Note: the PDK is modified. The flow below ran on ASAP7 with modified .lib files, in which the cells' delays, pin capacitances and power were randomly rescaled. The results are therefore not those of the original ASAP7. The other PDK files (.lef, .gds, wire RC) are unchanged.

## src/rtl/acc_wb_sb_pkg.sv

```systemverilog
// acc_wb_sb_pkg: shared register-file types and defaults for the writeback/scoreboard slice
package acc_wb_sb_pkg;
    localparam int NUM_REGS_DEF = 32;
    localparam int DATA_W_DEF = 32;
    localparam int PEND_W_DEF = 2;
    localparam int AW_DEF = $clog2(NUM_REGS_DEF);
    typedef logic [AW_DEF-1:0] reg_addr_t;
    typedef logic [DATA_W_DEF-1:0] data_t;
    typedef struct packed {
        reg_addr_t tag;
        data_t result;
    } wb_entry_t;
endpackage

```

## src/rtl/acc_wb_fifo.sv

```systemverilog
// acc_wb_fifo: 2-entry result FIFO with registered ready
// ports: clk_i/rst_i; push_i+data_i in (accepted only while ready_o);
//        pop_i removes head_o when not empty_o; ready_o reflects count after the last edge
module acc_wb_fifo
    import acc_wb_sb_pkg::*;
#(
    parameter type entry_t = wb_entry_t
) (
    input  logic   clk_i,
    input  logic   rst_i,
    input  logic   push_i,
    input  entry_t data_i,
    input  logic   pop_i,
    output entry_t head_o,
    output logic   ready_o,
    output logic   empty_o
);
    entry_t mem [2];
    logic [1:0] count, next_count;
    logic wr_ptr, rd_ptr, push, pop;
    always_comb begin
        push = push_i && ready_o;
        pop = pop_i && count != 2'd0;
        next_count = count + {1'b0, push} - {1'b0, pop};
        head_o = mem[rd_ptr];
        empty_o = count == 2'd0;
    end
    always_ff @(posedge clk_i) begin
        if (rst_i) begin
            count <= '0;
            wr_ptr <= 1'b0;
            rd_ptr <= 1'b0;
            ready_o <= 1'b1;
        end else begin
            count <= next_count;
            ready_o <= next_count != 2'd2;
            if (push) wr_ptr <= ~wr_ptr;
            if (pop) rd_ptr <= ~rd_ptr;
        end
    end
    always_ff @(posedge clk_i) begin
        if (push) mem[wr_ptr] <= data_i;
    end
endmodule

```

## src/rtl/acc_wb_sb.sv

```systemverilog
// acc_wb_sb: FPU writeback stage with CPU-priority write port and per-register pending scoreboard
// ports: iss_* issue tracking, fpu_* result input, cpu_wr_* priority write, rf_* write port,
//        rd_addr_i/rf_rdata_i -> rd_data_o/rd_valid_o bypassed read, busy_o, sticky err_o
module acc_wb_sb
    import acc_wb_sb_pkg::*;
#(
    parameter int NUM_REGS = NUM_REGS_DEF,
    parameter int DATA_W = DATA_W_DEF,
    parameter int PEND_W = PEND_W_DEF,
    localparam int AW = $clog2(NUM_REGS)
) (
    input  logic              clk_i,
    input  logic              rst_i,
    input  logic              iss_valid_i,
    input  logic [AW-1:0]     iss_tag_i,
    output logic              iss_ready_o,
    input  logic              fpu_valid_i,
    output logic              fpu_ready_o,
    input  logic [DATA_W-1:0] fpu_result_i,
    input  logic [AW-1:0]     fpu_tag_i,
    input  logic              cpu_wr_valid_i,
    input  logic [AW-1:0]     cpu_wr_addr_i,
    input  logic [DATA_W-1:0] cpu_wr_data_i,
    output logic              rf_wren_o,
    output logic [AW-1:0]     rf_waddr_o,
    output logic [DATA_W-1:0] rf_wdata_o,
    input  logic [AW-1:0]     rd_addr_i,
    input  logic [DATA_W-1:0] rf_rdata_i,
    output logic [DATA_W-1:0] rd_data_o,
    output logic              rd_valid_o,
    output logic              busy_o,
    output logic              err_o
);
    typedef struct packed {
        logic [AW-1:0] tag;
        logic [DATA_W-1:0] result;
    } entry_t;
    localparam logic [PEND_W-1:0] PEND_MAX = '1;
    logic [PEND_W-1:0] pend [NUM_REGS];
    entry_t head;
    logic empty, retire, iss_fire, ret_rd, any_pend;
    acc_wb_fifo #(.entry_t(entry_t)) u_fifo (
        .clk_i   (clk_i),
        .rst_i   (rst_i),
        .push_i  (fpu_valid_i),
        .data_i  ('{tag: fpu_tag_i, result: fpu_result_i}),
        .pop_i   (retire),
        .head_o  (head),
        .ready_o (fpu_ready_o),
        .empty_o (empty)
    );
    always_comb begin
        // buffered results are dropped, not written, when reset lands mid-operation
        retire = !rst_i && !cpu_wr_valid_i && !empty;
        rf_wren_o = cpu_wr_valid_i || retire;
        rf_waddr_o = cpu_wr_valid_i ? cpu_wr_addr_i : head.tag;
        rf_wdata_o = cpu_wr_valid_i ? cpu_wr_data_i : head.result;
        iss_ready_o = pend[iss_tag_i] != PEND_MAX || (retire && head.tag == iss_tag_i);
        iss_fire = iss_valid_i && iss_ready_o;
        ret_rd = retire && head.tag == rd_addr_i && pend[rd_addr_i] == PEND_W'(1);
        rd_valid_o = pend[rd_addr_i] == '0 || ret_rd;
        rd_data_o = ret_rd ? head.result : rf_rdata_i;
        any_pend = 1'b0;
        for (int r = 0; r < NUM_REGS; r++) any_pend = any_pend || pend[r] != '0;
        busy_o = any_pend || !empty;
    end
    always_ff @(posedge clk_i) begin
        if (rst_i) begin
            err_o <= 1'b0;
            for (int r = 0; r < NUM_REGS; r++) pend[r] <= '0;
        end else begin
            if (retire && pend[head.tag] == '0) err_o <= 1'b1;
            // an orphan retire leaves the counter at zero instead of wrapping
            for (int r = 0; r < NUM_REGS; r++)
                pend[r] <= pend[r]
                    + PEND_W'(iss_fire && iss_tag_i == AW'(r))
                    - PEND_W'(retire && head.tag == AW'(r) && pend[r] != '0);
        end
    end
endmodule

```

## config.mk

```make
export PLATFORM = asap7
export DESIGN_NAME = acc_wb_sb
export DESIGN_NICKNAME = d
export VERILOG_FILES = /design/src/rtl/acc_wb_sb_pkg.sv /design/src/rtl/acc_wb_fifo.sv /design/src/rtl/acc_wb_sb.sv
export SDC_FILE = /design/constraint.sdc
export NUM_CORES = 1
export LEC_CHECK = 0
export BC_NLDM_LIB_FILES = /design/modified/asap7sc7p5t_AO_RVT_FF_nldm_211120.lib /design/modified/asap7sc7p5t_INVBUF_RVT_FF_nldm_220122.lib /design/modified/asap7sc7p5t_OA_RVT_FF_nldm_211120.lib /design/modified/asap7sc7p5t_SIMPLE_RVT_FF_nldm_211120.lib /design/modified/asap7sc7p5t_SEQ_RVT_FF_nldm_220123.lib
export BUFFER_PORTS_ARGS = -buffer_cell BUFx2_ASAP7_75t_R
export CAP_MARGIN = 0
export CELL_PAD_IN_SITES_DETAIL_PLACEMENT = 1
export CELL_PAD_IN_SITES_GLOBAL_PLACEMENT = 1
export CORE_MARGIN = 1.2
export CORE_UTILIZATION = 45
export CORNER = BC
export CTS_CLUSTER_SIZE = 25
export DETAILED_ROUTE_END_ITERATION = 10
export HOLD_SLACK_MARGIN = 8.0
export PLACE_DENSITY = 0.91
export SYNTH_ARGS = -nofsm -noshare
export SYNTH_HDL_FRONTEND = slang
export SYNTH_SLANG_ARGS = --single-unit
```

## constraint.sdc

```tcl
# times in ps, capacitances in fF
create_clock -name clk_i -period 340 [get_ports clk_i]
set_input_delay 34 -clock clk_i [delete_from_list [all_inputs] [get_ports clk_i]]
set_output_delay 34 -clock clk_i [all_outputs]
set_load 5 [all_outputs]
```

## asap7_excerpts/config.mk

```make
# From asap7/config.mk (excerpt)
# A value set with ?= is a default, which the design's own settings replace.
export DONT_USE_CELLS          = *x1p*_ASAP7* *xp*_ASAP7*
export DONT_USE_CELLS          += SDF* ICG*
export MIN_ROUTING_LAYER       ?= M2
export MIN_CLK_ROUTING_LAYER   ?= M4
export MAX_ROUTING_LAYER       ?= M7
```

## asap7_excerpts/tech.lef

```lef
# From asap7/lef/asap7_tech_1x_201209.lef (excerpt)
LAYER M1
  TYPE ROUTING ;
  DIRECTION VERTICAL ;
  PITCH 0.036 ;
  WIDTH 0.018 ;
END M1
LAYER M2
  TYPE ROUTING ;
  DIRECTION HORIZONTAL ;
  WIDTH 0.018 ;
  PITCH 0.045 0.036 ;
END M2
LAYER M3
  TYPE ROUTING ;
  DIRECTION VERTICAL ;
  PITCH 0.036 ;
  WIDTH 0.018 ;
END M3
LAYER M4
  TYPE ROUTING ;
  DIRECTION HORIZONTAL ;
  PITCH 0.048 ;
  WIDTH 0.024 ;
END M4
LAYER M5
  TYPE ROUTING ;
  DIRECTION VERTICAL ;
  PITCH 0.048 ;
  WIDTH 0.024 ;
END M5
LAYER M6
  TYPE ROUTING ;
  DIRECTION HORIZONTAL ;
  PITCH 0.064 ;
  WIDTH 0.032 ;
END M6
LAYER M7
  TYPE ROUTING ;
  DIRECTION VERTICAL ;
  PITCH 0.064 ;
  WIDTH 0.032 ;
  TYPE ROUTING ;
  DIRECTION VERTICAL ;
END M7
# From asap7/lef/asap7sc7p5t_28_R_1x_220121a.lef (excerpt)
SITE asap7sc7p5t
  CLASS CORE ;
  SIZE 0.054 BY 0.270 ;
END asap7sc7p5t
```

## asap7_excerpts/setRC.tcl

```tcl
# From asap7/setRC.tcl (excerpt)
# kohm/um and fF/um, for estimates until the routed wires are extracted.
set_layer_rc -layer M2 -resistance 4.62311E-02 -capacitance 1.84542E-01
set_layer_rc -layer M3 -resistance 3.63251E-02 -capacitance 1.53955E-01
set_layer_rc -layer M4 -resistance 2.03083E-02 -capacitance 1.89434E-01
set_layer_rc -layer M5 -resistance 1.93005E-02 -capacitance 1.71593E-01
set_layer_rc -layer M6 -resistance 1.18619E-02 -capacitance 1.76146E-01
set_layer_rc -layer M7 -resistance 1.25311E-02 -capacitance 1.47030E-01
set_wire_rc -signal -resistance 3.23151E-02 -capacitance 1.73323E-01
set_wire_rc -clock -resistance 5.13971E-02 -capacitance 1.44549E-01
```

## asap7_excerpts/modified/cells.lib

```liberty
/* Modified .lib (not the original ASAP7 values) */
/* Excerpt of the modified library that the flow read. Cells: for some kinds of gate, the type with
   the most total area after synthesis of the first run. It also covers part of the worst setup path
   after synthesis of the first run. Delay tables are given for some arcs of that path, cut to the
   rows and columns near its slews and loads. Where several tables fit an arc's edges, the slowest
   sets its delay; tables that set no delay on this path are left out. The other tables are samples,
   cut to their first index points. Units and nominal conditions, the same in each file, are given
   once. Other cells, attributes and tables are omitted. */
/* /design/modified/asap7sc7p5t_AO_RVT_FF_nldm_211120.lib (modified) */
library (asap7sc7p5t_AO_RVT_FF_nldm_211120) {
  delay_model : table_lookup;
  capacitive_load_unit (1,ff);
  leakage_power_unit : "1pW";
  time_unit : "1ps";
  voltage_unit : "1V";
  nom_voltage : 0.77;
  lu_table_template (delay_template_7x7_x1) {
    variable_1 : input_net_transition;
    variable_2 : total_output_net_capacitance;
  }
  power_lut_template (power_template_7x7_x1) {
    variable_1 : input_transition_time;
    variable_2 : total_output_net_capacitance;
  }
  cell (AO21x1_ASAP7_75t_R) {
    area : 0.08748;
    leakage_power () {
      value : 71.3531;
    }
    pin (Y) {
      direction : output;
      function : "(A1 * A2) + (B)";
      timing () {
        related_pin : "B";
        timing_sense : positive_unate;
        timing_type : combinational;
        when : "(!A1 * A2)";
        cell_fall (delay_template_7x7_x1) {
          index_1 ("5, 10");
          index_2 ("1.44, 2.88, 5.76");
          values ( \
            "13.9068, 16.9787, 22.5823", \
            "14.8112, 17.8739, 23.4862" \
          );
        }
      }
      internal_power () {
        related_pin : "B";
        when : "(!A1 * !A2)";
        rise_power (power_template_7x7_x1) {
          index_1 ("5, 10, 20");
          index_2 ("0.72, 1.44");
          values ( \
            "0.214248, 0.224328", \
            "0.203961, 0.212255", \
            "0.197938, 0.205456" \
          );
        }
      }
    }
    pin (A1) {
      direction : input;
      capacitance : 0.582808;
    }
    pin (A2) {
      direction : input;
      capacitance : 0.596123;
    }
    pin (B) {
      direction : input;
      capacitance : 0.596395;
    }
  }
}
/* /design/modified/asap7sc7p5t_INVBUF_RVT_FF_nldm_220122.lib (modified) */
library (asap7sc7p5t_INVBUF_RVT_FF_nldm_211120) {
  lu_table_template (delay_template_7x7_x1) {
    variable_1 : input_net_transition;
    variable_2 : total_output_net_capacitance;
  }
  cell (BUFx2_ASAP7_75t_R) {
    area : 0.0729;
    leakage_power () {
      value : 89.588;
    }
    pin (Y) {
      direction : output;
      function : "A";
    }
    pin (A) {
      direction : input;
      capacitance : 0.432782;
    }
  }
  cell (BUFx6f_ASAP7_75t_R) {
    area : 0.1458;
    pin (Y) {
      direction : output;
      function : "A";
      timing () {
        related_pin : "A";
        timing_sense : positive_unate;
        timing_type : combinational;
        cell_fall (delay_template_7x7_x1) {
          index_1 ("5, 10, 20, 40");
          index_2 ("2.88, 5.76, 11.52");
          values ( \
            "11.1956, 12.7613, 15.3924", \
            "12.8305, 14.3847, 17.0352", \
            "15.783, 17.3613, 19.9632", \
            "20.0205, 21.6864, 24.409" \
          );
        }
      }
    }
    pin (A) {
      direction : input;
      capacitance : 0.99987;
    }
  }
  cell (INVx1_ASAP7_75t_R) {
    area : 0.04374;
    leakage_power () {
      value : 22.8313;
    }
    pin (Y) {
      direction : output;
      function : "!A";
      timing () {
        related_pin : "A";
        timing_sense : negative_unate;
        timing_type : combinational;
        cell_rise (delay_template_7x7_x1) {
          index_1 ("5, 10, 20");
          index_2 ("0.72, 1.44");
          values ( \
            "5.86879, 8.10032", \
            "7.5389, 10.0005", \
            "9.90243, 13.1722" \
          );
        }
      }
    }
    pin (A) {
      direction : input;
      capacitance : 0.587996;
    }
  }
}
/* /design/modified/asap7sc7p5t_OA_RVT_FF_nldm_211120.lib (modified) */
library (asap7sc7p5t_OA_RVT_FF_nldm_211120) {
  lu_table_template (delay_template_7x7_x1) {
    variable_1 : input_net_transition;
    variable_2 : total_output_net_capacitance;
  }
  cell (OA21x2_ASAP7_75t_R) {
    area : 0.10206;
    leakage_power () {
      value : 164.566;
    }
    pin (Y) {
      direction : output;
      function : "(A1 * B) + (A2 * B)";
      timing () {
        related_pin : "A1";
        timing_sense : positive_unate;
        timing_type : combinational;
        cell_fall (delay_template_7x7_x1) {
          index_1 ("5, 10, 20, 40");
          index_2 ("1.44, 2.88, 5.76");
          values ( \
            "18.8576, 21.6166, 26.1877", \
            "20.0417, 22.7951, 27.3688", \
            "22.4827, 25.2275, 29.7679", \
            "26.3413, 29.1752, 33.8589" \
          );
        }
      }
    }
    pin (A1) {
      direction : input;
      capacitance : 0.568888;
    }
    pin (A2) {
      direction : input;
      capacitance : 0.596611;
    }
    pin (B) {
      direction : input;
      capacitance : 0.585415;
    }
  }
}
/* /design/modified/asap7sc7p5t_SIMPLE_RVT_FF_nldm_211120.lib (modified) */
library (asap7sc7p5t_SIMPLE_RVT_FF_nldm_250407) {
  lu_table_template (delay_template_7x7) {
    variable_1 : input_net_transition;
    variable_2 : total_output_net_capacitance;
  }
  power_lut_template (power_template_7x7) {
    variable_1 : input_transition_time;
    variable_2 : total_output_net_capacitance;
  }
  cell (AND2x2_ASAP7_75t_R) {
    area : 0.08748;
    cell_leakage_power : 75.8533;
    leakage_power () {
      value : 75.8533;
    }
    pin (Y) {
      direction : output;
      function : "(A * B)";
      timing () {
        related_pin : "A";
        timing_sense : positive_unate;
        timing_type : combinational;
        cell_rise (delay_template_7x7) {
          index_1 ("5, 10, 20");
          index_2 ("1.44, 2.88");
          values ( \
            "18.3248, 21.4625", \
            "19.5479, 22.6826", \
            "21.7308, 24.8821" \
          );
        }
      }
      internal_power () {
        related_pin : "B";
        rise_power (power_template_7x7) {
          index_1 ("5, 10");
          index_2 ("1.44, 2.88, 5.76");
          values ( \
            "0.600573, 0.620628, 0.639932", \
            "0.591492, 0.609022, 0.630278" \
          );
        }
      }
    }
    pin (A) {
      direction : input;
      capacitance : 0.429801;
    }
    pin (B) {
      direction : input;
      capacitance : 0.438528;
    }
  }
  cell (NAND2x1_ASAP7_75t_R) {
    area : 0.08748;
    cell_leakage_power : 83.9762;
    leakage_power () {
      value : 83.9762;
    }
    pin (Y) {
      direction : output;
      function : "(!A) + (!B)";
      timing () {
        related_pin : "B";
        timing_sense : negative_unate;
        timing_type : combinational;
        cell_rise (delay_template_7x7) {
          index_1 ("5, 10");
          index_2 ("0.72, 1.44, 2.88");
          values ( \
            "6.3542, 8.47833, 12.5227", \
            "7.95995, 10.1147, 14.168" \
          );
        }
      }
    }
    pin (A) {
      direction : input;
      capacitance : 1.01424;
    }
    pin (B) {
      direction : input;
      capacitance : 1.01572;
    }
  }
  cell (NOR2x1_ASAP7_75t_R) {
    area : 0.08748;
    cell_leakage_power : 53.6713;
    leakage_power () {
      value : 53.6713;
    }
    pin (Y) {
      direction : output;
      function : "(!A * !B)";
      timing () {
        related_pin : "A";
        timing_sense : negative_unate;
        timing_type : combinational;
        cell_rise (delay_template_7x7) {
          index_1 ("5, 10, 20");
          index_2 ("0.72, 1.44");
          values ( \
            "7.20765, 9.21438", \
            "8.5023, 10.5731", \
            "10.1702, 12.6392" \
          );
        }
      }
    }
    pin (A) {
      direction : input;
      capacitance : 1.04586;
    }
    pin (B) {
      direction : input;
      capacitance : 1.06002;
    }
  }
  cell (OR3x1_ASAP7_75t_R) {
    area : 0.08748;
    cell_leakage_power : 67.7102;
    leakage_power () {
      value : 67.7102;
    }
    pin (Y) {
      direction : output;
      function : "(A) + (B) + (C)";
    }
    pin (A) {
      direction : input;
      capacitance : 0.503345;
    }
    pin (B) {
      direction : input;
      capacitance : 0.472154;
    }
    pin (C) {
      direction : input;
      capacitance : 0.497626;
    }
  }
  cell (OR4x1_ASAP7_75t_R) {
    area : 0.10206;
    pin (Y) {
      direction : output;
      function : "(A) + (B) + (C) + (D)";
      timing () {
        related_pin : "C";
        timing_sense : positive_unate;
        timing_type : combinational;
        cell_fall (delay_template_7x7) {
          index_1 ("5, 10");
          index_2 ("0.72, 1.44");
          values ( \
            "35.2655, 39.3297", \
            "36.5252, 40.5706" \
          );
        }
      }
    }
    pin (A) {
      direction : input;
      capacitance : 0.505836;
    }
    pin (B) {
      direction : input;
      capacitance : 0.472507;
    }
    pin (C) {
      direction : input;
      capacitance : 0.471497;
    }
    pin (D) {
      direction : input;
      capacitance : 0.485441;
    }
  }
  cell (XNOR2x2_ASAP7_75t_R) {
    area : 0.16038;
    cell_leakage_power : 123.492;
    leakage_power () {
      value : 123.492;
    }
    pin (Y) {
      direction : output;
      function : "(A * B) + (!A * !B)";
      timing () {
        related_pin : "B";
        timing_sense : negative_unate;
        timing_type : combinational;
        when : "!A";
        cell_fall (delay_template_7x7) {
          index_1 ("10, 20, 40");
          index_2 ("1.44, 2.88");
          values ( \
            "21.1233, 23.2468", \
            "22.6897, 24.8143", \
            "24.8569, 26.9619" \
          );
        }
      }
    }
    pin (A) {
      direction : input;
      capacitance : 0.844147;
    }
    pin (B) {
      direction : input;
      capacitance : 0.791185;
    }
  }
}
/* /design/modified/asap7sc7p5t_SEQ_RVT_FF_nldm_220123.lib (modified) */
library (asap7sc7p5t_SEQ_RVT_FF_nldm_220123) {
  lu_table_template (delay_template_7x7) {
    variable_1 : input_net_transition;
    variable_2 : total_output_net_capacitance;
  }
  power_lut_template (passive_power_template_7x1) {
    variable_1 : input_transition_time;
  }
  cell (DFFHQNx1_ASAP7_75t_R) {
    area : 0.2916;
    leakage_power () {
      value : 152.205;
    }
    pin (QN) {
      direction : output;
      function : "IQN";
      timing () {
        related_pin : "CLK";
        timing_sense : non_unate;
        timing_type : rising_edge;
        cell_fall (delay_template_7x7) {
          index_1 ("5, 10");
          index_2 ("0.72, 1.44, 2.88");
          values ( \
            "37.3764, 41.5152, 48.216", \
            "39.1454, 43.2878, 49.9902" \
          );
        }
      }
    }
    pin (CLK) {
      direction : input;
      capacitance : 0.454149;
      internal_power () {
        when : "(!D * !QN)";
        fall_power (passive_power_template_7x1) {
          index_1 ("5, 10");
          values ( \
            "0.970818, 0.962981" \
          );
        }
      }
    }
    pin (D) {
      direction : input;
      capacitance : 0.540574;
    }
    ff (IQN,IQNN) {
      clocked_on : "CLK";
      next_state : "!D";
    }
  }
}
```

# results with the modified .lib
# Word-level counts from Yosys, hierarchy flattened
# Memory sizes are Yosys's and may differ from the RTL's. A register that Yosys moved wholly into a read port is not among the register bits.
# Index checks and enable logic that the tools add are counted.
# op_classes
addsub,66
n_eq_ne,67
n_mux,42
bitwise,34
n_reduce_logical,181
# op_table
operator,n
"5-bit equality test, second input constant",32
1-bit logical AND,105
"5-bit by 4-bit equality test with 1-bit output, second input constant",16
2-bit by 1-bit adder with 2-bit output,33
2-bit nonzero test,33
2-bit by 1-bit subtractor with 2-bit output,33
2-bit 2-to-1 mux,32
32-bit 2-to-1 mux,2
"5-bit by 3-bit equality test with 1-bit output, second input constant",8
1-bit logical OR,35
1-bit bitwise OR,32
"5-bit by 2-bit equality test with 1-bit output, second input constant",4
"5-bit by 1-bit equality test with 1-bit output, second input constant",2
5-bit equality test,2
5-bit logical NOT,2
1-bit 2-to-1 mux,7
2-bit logical NOT,3
5-bit 2-to-1 mux,1
"2-bit inequality test, second input constant",2
1-bit logical NOT,3
"2-bit by 1-bit equality test with 1-bit output, second input constant",1
1-bit inverter,2
# totals
regBits,6
ramBits,138
inputBits,121
output_inout_bits,75
mem_count,2
# mem_list
memory,depth,word_bits,read_ports,rd_clocked_by_memory_dff,write_ports,line,source
u_fifo.mem,2,37,1,1,1,acc_wb_fifo.sv:18,entry_t mem [2];
pend,32,2,35,0,32,acc_wb_sb.sv:39,logic [PEND_W-1:0] pend [NUM_REGS];

# Logic depth before layout (Yosys ltp)
# Gate-level depths: netlist of the first run.
# depth
ltp_word,33
ltp_mapped,13

# Hierarchy
# A second synthesis of the first run with hierarchy kept.
# unflattened
hier_cells,1458
hier_area_um2,165.221
# modules_own_cells
module,n_inst,cells_per_inst,area_per_inst_um2,seq_area_each_um2
acc_wb_sb,1,1058,113.928,18.954
acc_wb_fifo,1,400,51.292,23.328

# Worst setup path before layout of the first run
# Ideal clock, no wire load.
# synth_timing
path_kind,register to output
startpoint,register (tool-made name)
endpoint,output rd_data_o[10]
t_arrival_ps,289.6
path_slack_ps,16.4
stages_incl_launch_ff,13
n_path_buf,5
cell_sequence,DFFHQNx1 BUFx6f BUFx6f NAND2x1 OA21x2 BUFx2 XNOR2x2 OR4x1 OR4x1 BUFx2 BUFx2 OA21x2 AO21x1
# synth_rtl
item,line,source
"end, declared",acc_wb_sb.sv:29,"output logic [DATA_W-1:0] rd_data_o,"

# Cells and area after synthesis of the first run, for the excerpt's cell types
# synth_cells_by_type
cell,n,area_um2
DFFHQNx1,145,42.282
AO21x1,185,16.184
AND2x2,104,9.098
NAND2x1,103,9.010
OA21x2,88,8.981
BUFx2,121,8.821
NOR2x1,91,7.961
OR3x1,82,7.173
INVx1,79,3.455
XNOR2x2,11,1.764
BUFx6f,7,1.021
OR4x1,8,0.816
other types (23),362,41.247
total,1386,157.814

# Slew, load and delay along the worst setup path after synthesis of the first run
# Ideal clock, no wire load.
# synth_launch
path_kind,register to output
launch_clock_arrival_ps,0.0
# synth_path_arcs
cell,pins,edges,input_slew_ps,fanout,load_cap_fF,cell_delay_ps
DFFHQNx1,CLK -> QN,rise -> fall,0.0,1,1.00,37.2
BUFx6f,A -> Y,fall -> fall,16.9,6,4.46,15.7
BUFx6f,A -> Y,fall -> fall,7.2,10,6.37,13.7
NAND2x1,B -> Y,fall -> rise,8.5,2,1.85,10.8
OA21x2,B -> Y,rise -> rise,19.9,3,1.70,21.5
BUFx2,A -> Y,rise -> rise,10.7,10,5.13,19.3
XNOR2x2,B -> Y,rise -> fall,17.4,1,0.47,20.9
OR4x1,C -> Y,fall -> fall,5.1,1,0.49,34.0
OR4x1,D -> Y,fall -> fall,12.3,1,0.43,35.9
BUFx2,A -> Y,fall -> fall,11.9,7,3.89,18.4
BUFx2,A -> Y,fall -> fall,12.4,10,5.69,20.8
OA21x2,A1 -> Y,fall -> fall,16.5,1,0.60,20.0
AO21x1,B -> Y,fall -> fall,6.8,1,5.00,21.4
# synth_capture
t_arrival_ps,289.6
required_ps,306.0
path_slack_ps,16.4

# results with the modified .lib
==> metrics.md, run 1 <==
| Metric | Value |
|---|---|
| Reg2Reg Setup Slack | -7 ps |
| Worst-skew pair later-pin latency | 57 ps |
| Worst Max-Slew Pin Slew | 137.5 ps |
| Failing checks | setup timing |
| First-pass GRT wire length | 8.328 mm |
| CTS root buf | BUFx4 |
| Switch Pwr | 815.7 µW |
| Setup CP Type | reg2out |
| TritonCTS Buffers | 17 |
| PwrDens | 15780 nW/µm² |
| Vias in the first global route | 14070 |
| Sequential share of power | 0.349 |
| Sw frac | 0.2631 |
| Asr flop ratio synth | 0 |
| Netlist cell types | 35 |
| Die Height | 21.13 µm |
| Remaining antenna violation count | 0 |
| Fin nets | 1840 |
| Final worst-path cycle share | 1.136 |
| Combinational share of power | 0.377 |
| RSZ-0062 raised after global routing | true |
| Ys Warns | 1 |
| Max-cap violations | 0 |
| CTS tree | done |
| Top delay family on crit path | simple AND/OR/NAND/NOR gates |
| Worst slack, placed | 4.067 ps |
| GP Congestion | 0.5966 |
| Port bufs | 195 |
| Crit path largest cell delay | 50 ps |
| Drt wl/cell | 3.253 µm |
| Peak Freq | 2.589 GHz |
| Peak VDD IR | 0.005539 V |
| Drt first-iter violations | 388 |
| Row count | 68 |
| Synth-to-Final Area Change | 24.49% |
| Largest net degree at the start of global routing | 65 |
| Layout Cells excl Fill | 1868 |
| Status | finished, violations left |
| Share of the yosys chip area belonging to registers | 0.2679 |
| Top_reg_cell synth | DFFHQNx1 |
| CTS clock-pin slew for the worst setup and hold paths | 13 ps |
| Vias | 15630 |
| Final Hold Fails | 0 |
| Worst min-delay path category | in2reg |
| Maximum fanout along the worst path | 6 |
| Via-to-Cell Ratio | 8.369 |
| Worst Setup Start Kind | register |
| GR Overflow Total | 0 |
| Tmin final | 386.3 ps |
| Slew headroom | 0.5702 |
| Die Wd | 21.13 µm |
| Mean Syn Cell Area | 0.1139 µm² |
| Clk sinks | 145 |
| Residual DRC count | 0 |
| All-Layer GR Usage | 0.1463 |
| Setup TNS | -1460 ps |
| Area of the core | 343.0 µm² |
| Crit end category | output pin |
| First-pass detailed-route iteration total | 4 |
| Clock Skews | 5.755 ps |
| Worst Path Arrival | 352 ps |
| Power, Total | 3.101 mW |
| Antenna Cells | 0 |
| Cell count after placement | 1680 |
| Share of post-route cells with drive strength above 1 | 0.4671 |
| Internal power | 2.285 mW |
| Power share of the clock group | 0.274 |
| CP Buf/Inv Count | 4 |
| Die area | 446.3 µm² |
| WP data required | 306 ps |
| Initial Util | 0.4600 |
| IO Count | 196 |
| H-Tree Depth | 4 |
| Syn nets | 1507 |
| Pins Over Slew Limit | 0 |
| Post-Route WL | 6.076 mm |
| HPWL Detailed | 3.540 mm |
| Post-Syn Instances | 1386 |
| # setup viols final | 37 |
| Critical path cell sequence | BUFx3, NAND2x2, OA21x2, XNOR2x2, OR4x1, OR4x2, BUFx6f, BUFx4f, OA21x2, AO21x1, BUFx3 |
| CTS max path bufs | 2 |
| Slack of the critical path | -46.27 ps |
| Synth Cell Area | 157.8 µm² |
| Slowest cell on crit path | DFFHQNx1 |
| Synth Register Bits | 145 |
| Leakage | 144.2 nW |
Yosys cell counts (3+ instances only):
library cell | n | area (µm²)
AO21x1 | 185 | 16.18
DFFHQNx1 | 145 | 42.28
BUFx2 | 121 | 8.821
AND2x2 | 104 | 9.098
NAND2x1 | 103 | 9.010
NOR2x1 | 91 | 7.961
OA21x2 | 88 | 8.981
OR3x1 | 82 | 7.173
INVx1 | 79 | 3.455
AND3x1 | 73 | 6.386
OA211x2 | 68 | 7.932
AOI21x1 | 47 | 5.482
OAI21x1 | 40 | 4.666
AND4x1 | 33 | 3.368
OR2x2 | 25 | 2.187
AOI211x1 | 19 | 3.324
XNOR2x2 | 11 | 1.764
NAND3x1 | 10 | 1.604
OA33x2 | 9 | 1.312
OR4x1 | 8 | 0.8165
BUFx6f | 7 | 1.021
AND5x1 | 6 | 0.6998
AO32x1 | 6 | 0.6998
AOI221x1 | 5 | 1.021
BUFx3 | 5 | 0.4374
AO22x1 | 3 | 0.3937
BUFx4 | 3 | 0.3062
BUFx4f | 3 | 0.3499
worst paths after layout:
| path | cells after the start | endpoint | start |
|---|---|---|---|
| worst min register to register | 2 | err_o | err_o |
| worst max register to register | 13 | pend[14][0] | register |
| worst max-delay path | 11 | rd_data_o[10] | register |
| worst min-delay path | 4 | u_fifo.mem[1][20] | fpu_result_i[20] |
power groups by stage:
stage / Combinational [mW] / Sequential (mW) / Clock (mW)
floorplan: 0.776 / 1.09 / 0
global route: 1.19 / 1.09 / 0.866
finish: 1.17 / 1.08 / 0.848
CTS: 1.09 / 1.08 / 0.837
global placement: 0.969 / 1.10 / 0
detailed placement: 0.980 / 1.10 / 0
cells by family (layout without fill, tap and decap cells):
logic type / Yosys count / in the layout / synth area share
XOR/XNOR: 12 / 12 / 0.01220
AND/OR/NAND/NOR: 537 / 537 / 0.3078
buffers and inverters: 220 / 566 / 0.09322
flip-flops: 145 / 145 / 0.2679
AO/OA/AOI/OAI: 472 / 472 / 0.3188
layout make-up:
cell class	instances	area [µm²]
Clock inverter	13	1.677
Timing Repair Buffer	454	40.04
Multi-Input combinational cell	1021	101.3
Clock buffer	19	3.587
Fill cell	2583	146.6
Tap cell	136	3.966
Inverter	80	3.572
Sequential cell	145	42.37
registers in the layout, summed over array words and instances (netlist names), named ones only:
signal and flops:
u_fifo.mem 74, pend 64, u_fifo.count 2, err_o 1, u_fifo.rd_ptr 1, u_fifo.ready_o 1, u_fifo.wr_ptr 1
through the flow:
step                instance area, µm²  hold slack [ps]    util
CTS                              193.4            8.085  0.5639
finish                           196.5            9.350  0.5727
global route                     196.5            7.860  0.5727
floorplan                        157.8            33.55       -
detailed placement               175.2            45.83  0.5108
global placement                 175.2            45.55  0.5108
layout by cell type, fill, tap and decap left out, types with 9 or more instances in the layout:
cell      netlist  layout
AND2x2        104     101
AND4x1         33      33
OA211x2        68      68
OAI21x1        40      40
DFFHQNx1      145     139
OA21x2         88      88
OR3x1          82      82
NOR2x1         91      90
AND3x1         73      71
INVx1          79      76
NAND3x1        10      10
AO21x1        185     184
OR2x2          25      24
BUFx6f          7      59
OA33x2          9       9
BUFx3           5     120
AOI211x1       19      19
NAND2x1       103     102
AOI21x1        47      47
BUFx10          0      16
BUFx2         121     268
XNOR2x2        11      11
worst reg2reg max path: stages, from the launching register on:
cell and delay, ps:
DFFHQNx1 50, BUFx3 21, BUFx3 14, BUFx6f 11
AND2x4 16, AO21x1 16, AO22x1 16, OR4x1 39
OA211x2 30, OR2x6 31, BUFx12f 16, BUFx6f 15
OR4x1 46, NAND2x1 14
metal layers:
layer	wire (µm)	track usage
M7	2	0
M3	3172	0.3237
M5	185	0.02560
M2	1978	0.3166
M6	0	0
M4	738	0.03628
timing repair:
item / in CTS / in global routing
endpoints found under the setup margin: 34 / 36
hold endpoints to repair: 76 / 11
pin swaps: 9 / 6
hold buffers: 99 / 8
gates resized for setup: 87 / 26
gates cloned: 6 / 0
setup buffers: 28 / 16
Note: power is estimated with default switching activity, not from simulation.
==> run 2, diff against run 1 <==
--- a/config.mk
+++ b/config.mk
@@ -8,10 +8,8 @@
 export BC_NLDM_LIB_FILES = /design/modified/asap7sc7p5t_AO_RVT_FF_nldm_211120.lib /design/modified/asap7sc7p5t_INVBUF_RVT_FF_nldm_220122.lib /design/modified/asap7sc7p5t_OA_RVT_FF_nldm_211120.lib /design/modified/asap7sc7p5t_SIMPLE_RVT_FF_nldm_211120.lib /design/modified/asap7sc7p5t_SEQ_RVT_FF_nldm_220123.lib
 export BUFFER_PORTS_ARGS = -buffer_cell BUFx2_ASAP7_75t_R
 export CAP_MARGIN = 0
-export CELL_PAD_IN_SITES_DETAIL_PLACEMENT = 1
-export CELL_PAD_IN_SITES_GLOBAL_PLACEMENT = 1
 export CORE_MARGIN = 1.2
-export CORE_UTILIZATION = 45
+export CORE_UTILIZATION = 58
 export CORNER = BC
 export CTS_CLUSTER_SIZE = 25
 export DETAILED_ROUTE_END_ITERATION = 10
# results with the modified .lib
==> run 2 against run 1 <==
The run still ends with setup timing unresolved; via count up 1.2%; die area down 20%; critical path depth down 1; global-route usage up 1.4 points; routed wire length down 13%; clock-buffer cell count down 1; fmax up 0.25%; critical endpoint is now rd_data_o[14].
==> metrics.md, run 2 (same netlist as run 1, synthesis figures left out) <==
| Metric | Value |
|---|---|
| All-Layer GR Usage | 0.1606 |
| TritonCTS Buffers | 17 |
| Fin nets | 1846 |
| # setup viols final | 45 |
| Setup TNS | -1390 ps |
| Drt wl/cell | 2.857 µm |
| Status | finished, violations left |
| Largest Register | u_fifo.mem |
| Maximum fanout along the worst path | 24 |
| Row count | 60 |
| RSZ-0062 raised after global routing | true |
| First-pass GRT wire length | 7.451 mm |
| Worst min-delay path category | in2reg |
| Crit path largest cell delay | 49 ps |
| HPWL Detailed | 3.132 mm |
| Critical path startpoint | pend[12][1] |
| PwrDens | 15550 nW/µm² |
| Pins Over Slew Limit | 0 |
| Vias in the first global route | 13870 |
| Vias | 15810 |
| Leakage | 145.4 nW |
| Worst Setup Start Kind | register |
| WP data required | 306 ps |
| Worst hold path depth | 4 |
| Setup CP Type | reg2out |
| Slowest cell on crit path | DFFHQNx1 |
| CTS max path bufs | 2 |
| GR Overflow Total | 0 |
| Tmin final | 385.3 ps |
| HP Start | fpu_result_i[18] |
| Crit end category | output pin |
| CTS tree | done |
| Residual DRC count | 0 |
| Top delay family on crit path | compound AO/OA/AOI/OAI gates |
| H-Tree Depth | 4 |
| GP Congestion | 0.6537 |
| Clk sinks | 145 |
| CTS root buf | BUFx4 |
| Max-cap violations | 0 |
| First-pass detailed-route iteration total | 5 |
| Power, Total | 3.078 mW |
| Port bufs | 195 |
| Worst Max-Slew Pin Slew | 143.8 ps |
| Remaining antenna violation count | 0 |
| Slack of the critical path | -45.30 ps |
| Share of post-route cells with drive strength above 1 | 0.4678 |
| Drt first-iter violations | 547 |
| Most frequent cells in the layout | BUFx2 (251), AO21x1 (184), DFFHQNx1 (139), BUFx3 (139) |
| CP Buf/Inv Count | 3 |
| Largest net degree at the start of global routing | 43 |
| Antenna Cells | 0 |
| Worst Path Arrival | 351 ps |
| Clock Skews | 7.908 ps |
| CTS clock-pin slew for the worst setup and hold paths | 14 ps |
| Worst slack, placed | 5.037 ps |
| Final Hold Fails | 0 |
| Reg2reg path depth | 13 |
| Die Height | 18.90 µm |
| Peak VDD IR | 0.01036 V |
| Die Wd | 18.90 µm |
| IO Count | 196 |
| Failing checks | setup timing |
| Synth-to-Final Area Change | 25.42% |
| Critical path cell sequence | INVx1, OA211x2, OR3x1, AND3x1, OR3x1, AO222x2, BUFx6f, OA21x2, AO21x1, BUFx6f |
| Slew headroom | 0.5508 |
| Max reg flops | 74 |
| Commonest non-fill, non-tap cell in the layout | BUFx2 |
| Peak Freq | 2.595 GHz |
| Die area | 357.0 µm² |
| Largest regs | u_fifo.mem: 74 flops, pend: 64 flops, u_fifo.count: 2 flops |
| Initial Util | 0.5934 |
| Area of the core | 265.9 µm² |
| Via-to-Cell Ratio | 8.511 |
| Worst-skew pair later-pin latency | 59 ps |
| Final worst-path cycle share | 1.133 |
| Crit path depth | 10 |
| Post-Route WL | 5.309 mm |
## run 2: timing repair
item | CTS | global route
endpoints found under the hold margin | 80 | 26
hold buffers | 75 | 16
setup buffers | 45 | 22
gates cloned | 5 | 2
pin swaps | 8 | 15
endpoints found under the setup margin | 35 | 53
resized for setup | 109 | 20
## run 2: layout make-up
class                      count  area [µm²]
clock buffer                  18       3.485
clock inverter                14       2.697
fill                         991       68.02
inverter                      80       3.572
multi-input combinational   1021       101.2
sequential                   145       42.37
tap                          120       3.499
timing repair buffer         460       41.12
## run 2: metrics by stage
step | hold WS (ps) | utilization | cells | area, µm²
after global routing | 7.798 | 0.7442 | 1858 | 197.9
after floorplan | 33.55 | - | 1386 | 157.8
final | 8.762 | 0.7442 | 1858 | 197.9
after detailed placement | 45.83 | 0.6556 | 1665 | 174.4
after global placement | 45.52 | 0.6556 | 1665 | 174.4
after CTS | 8.670 | 0.7293 | 1821 | 193.9
## run 2: worst register-to-register path: stages (launching register included)
cell and delay, ps:
DFFHQNx1 46, BUFx6f 18, BUFx4f 16, OA21x2 21, BUFx3 15, XNOR2x2 20
OR4x1 39, OA211x2 30, OR2x6 30, BUFx6f 13, BUFx12f 13, BUFx12f 16
OR4x1 42, NAND2x1 13
## run 2: power by group
group          total, mW  internal (mW)  leakage, nW  switching [mW]
Sequential          1.08           1.01         23.7          0.0652
Clock              0.851          0.565         4.23           0.286
Combinational       1.15          0.699          118           0.449
Total               3.08           2.28          145           0.800
## run 2: worst paths after layout
path / endpoint / slack [ps]
max: rd_data_o[14] / -45
min: u_fifo.mem[0][18] / 9
max reg2reg: pend[22][0] / -6
min reg2reg: err_o / 51
## run 2: per-layer routing
layer | track usage | share of wire | vias up | wire length [µm]
M1 | - | - | 5511 | -
M2 | 0.3419 | 0.28 | 8139 | 1512
M5 | 0.04910 | 0.047 | 10 | 250
M6 | 0 | 0.0013 | 0 | 7
M4 | 0.05246 | 0.17 | 260 | 890
M3 | 0.3364 | 0.50 | 1894 | 2648
M7 | 0 | 0 | - | 0
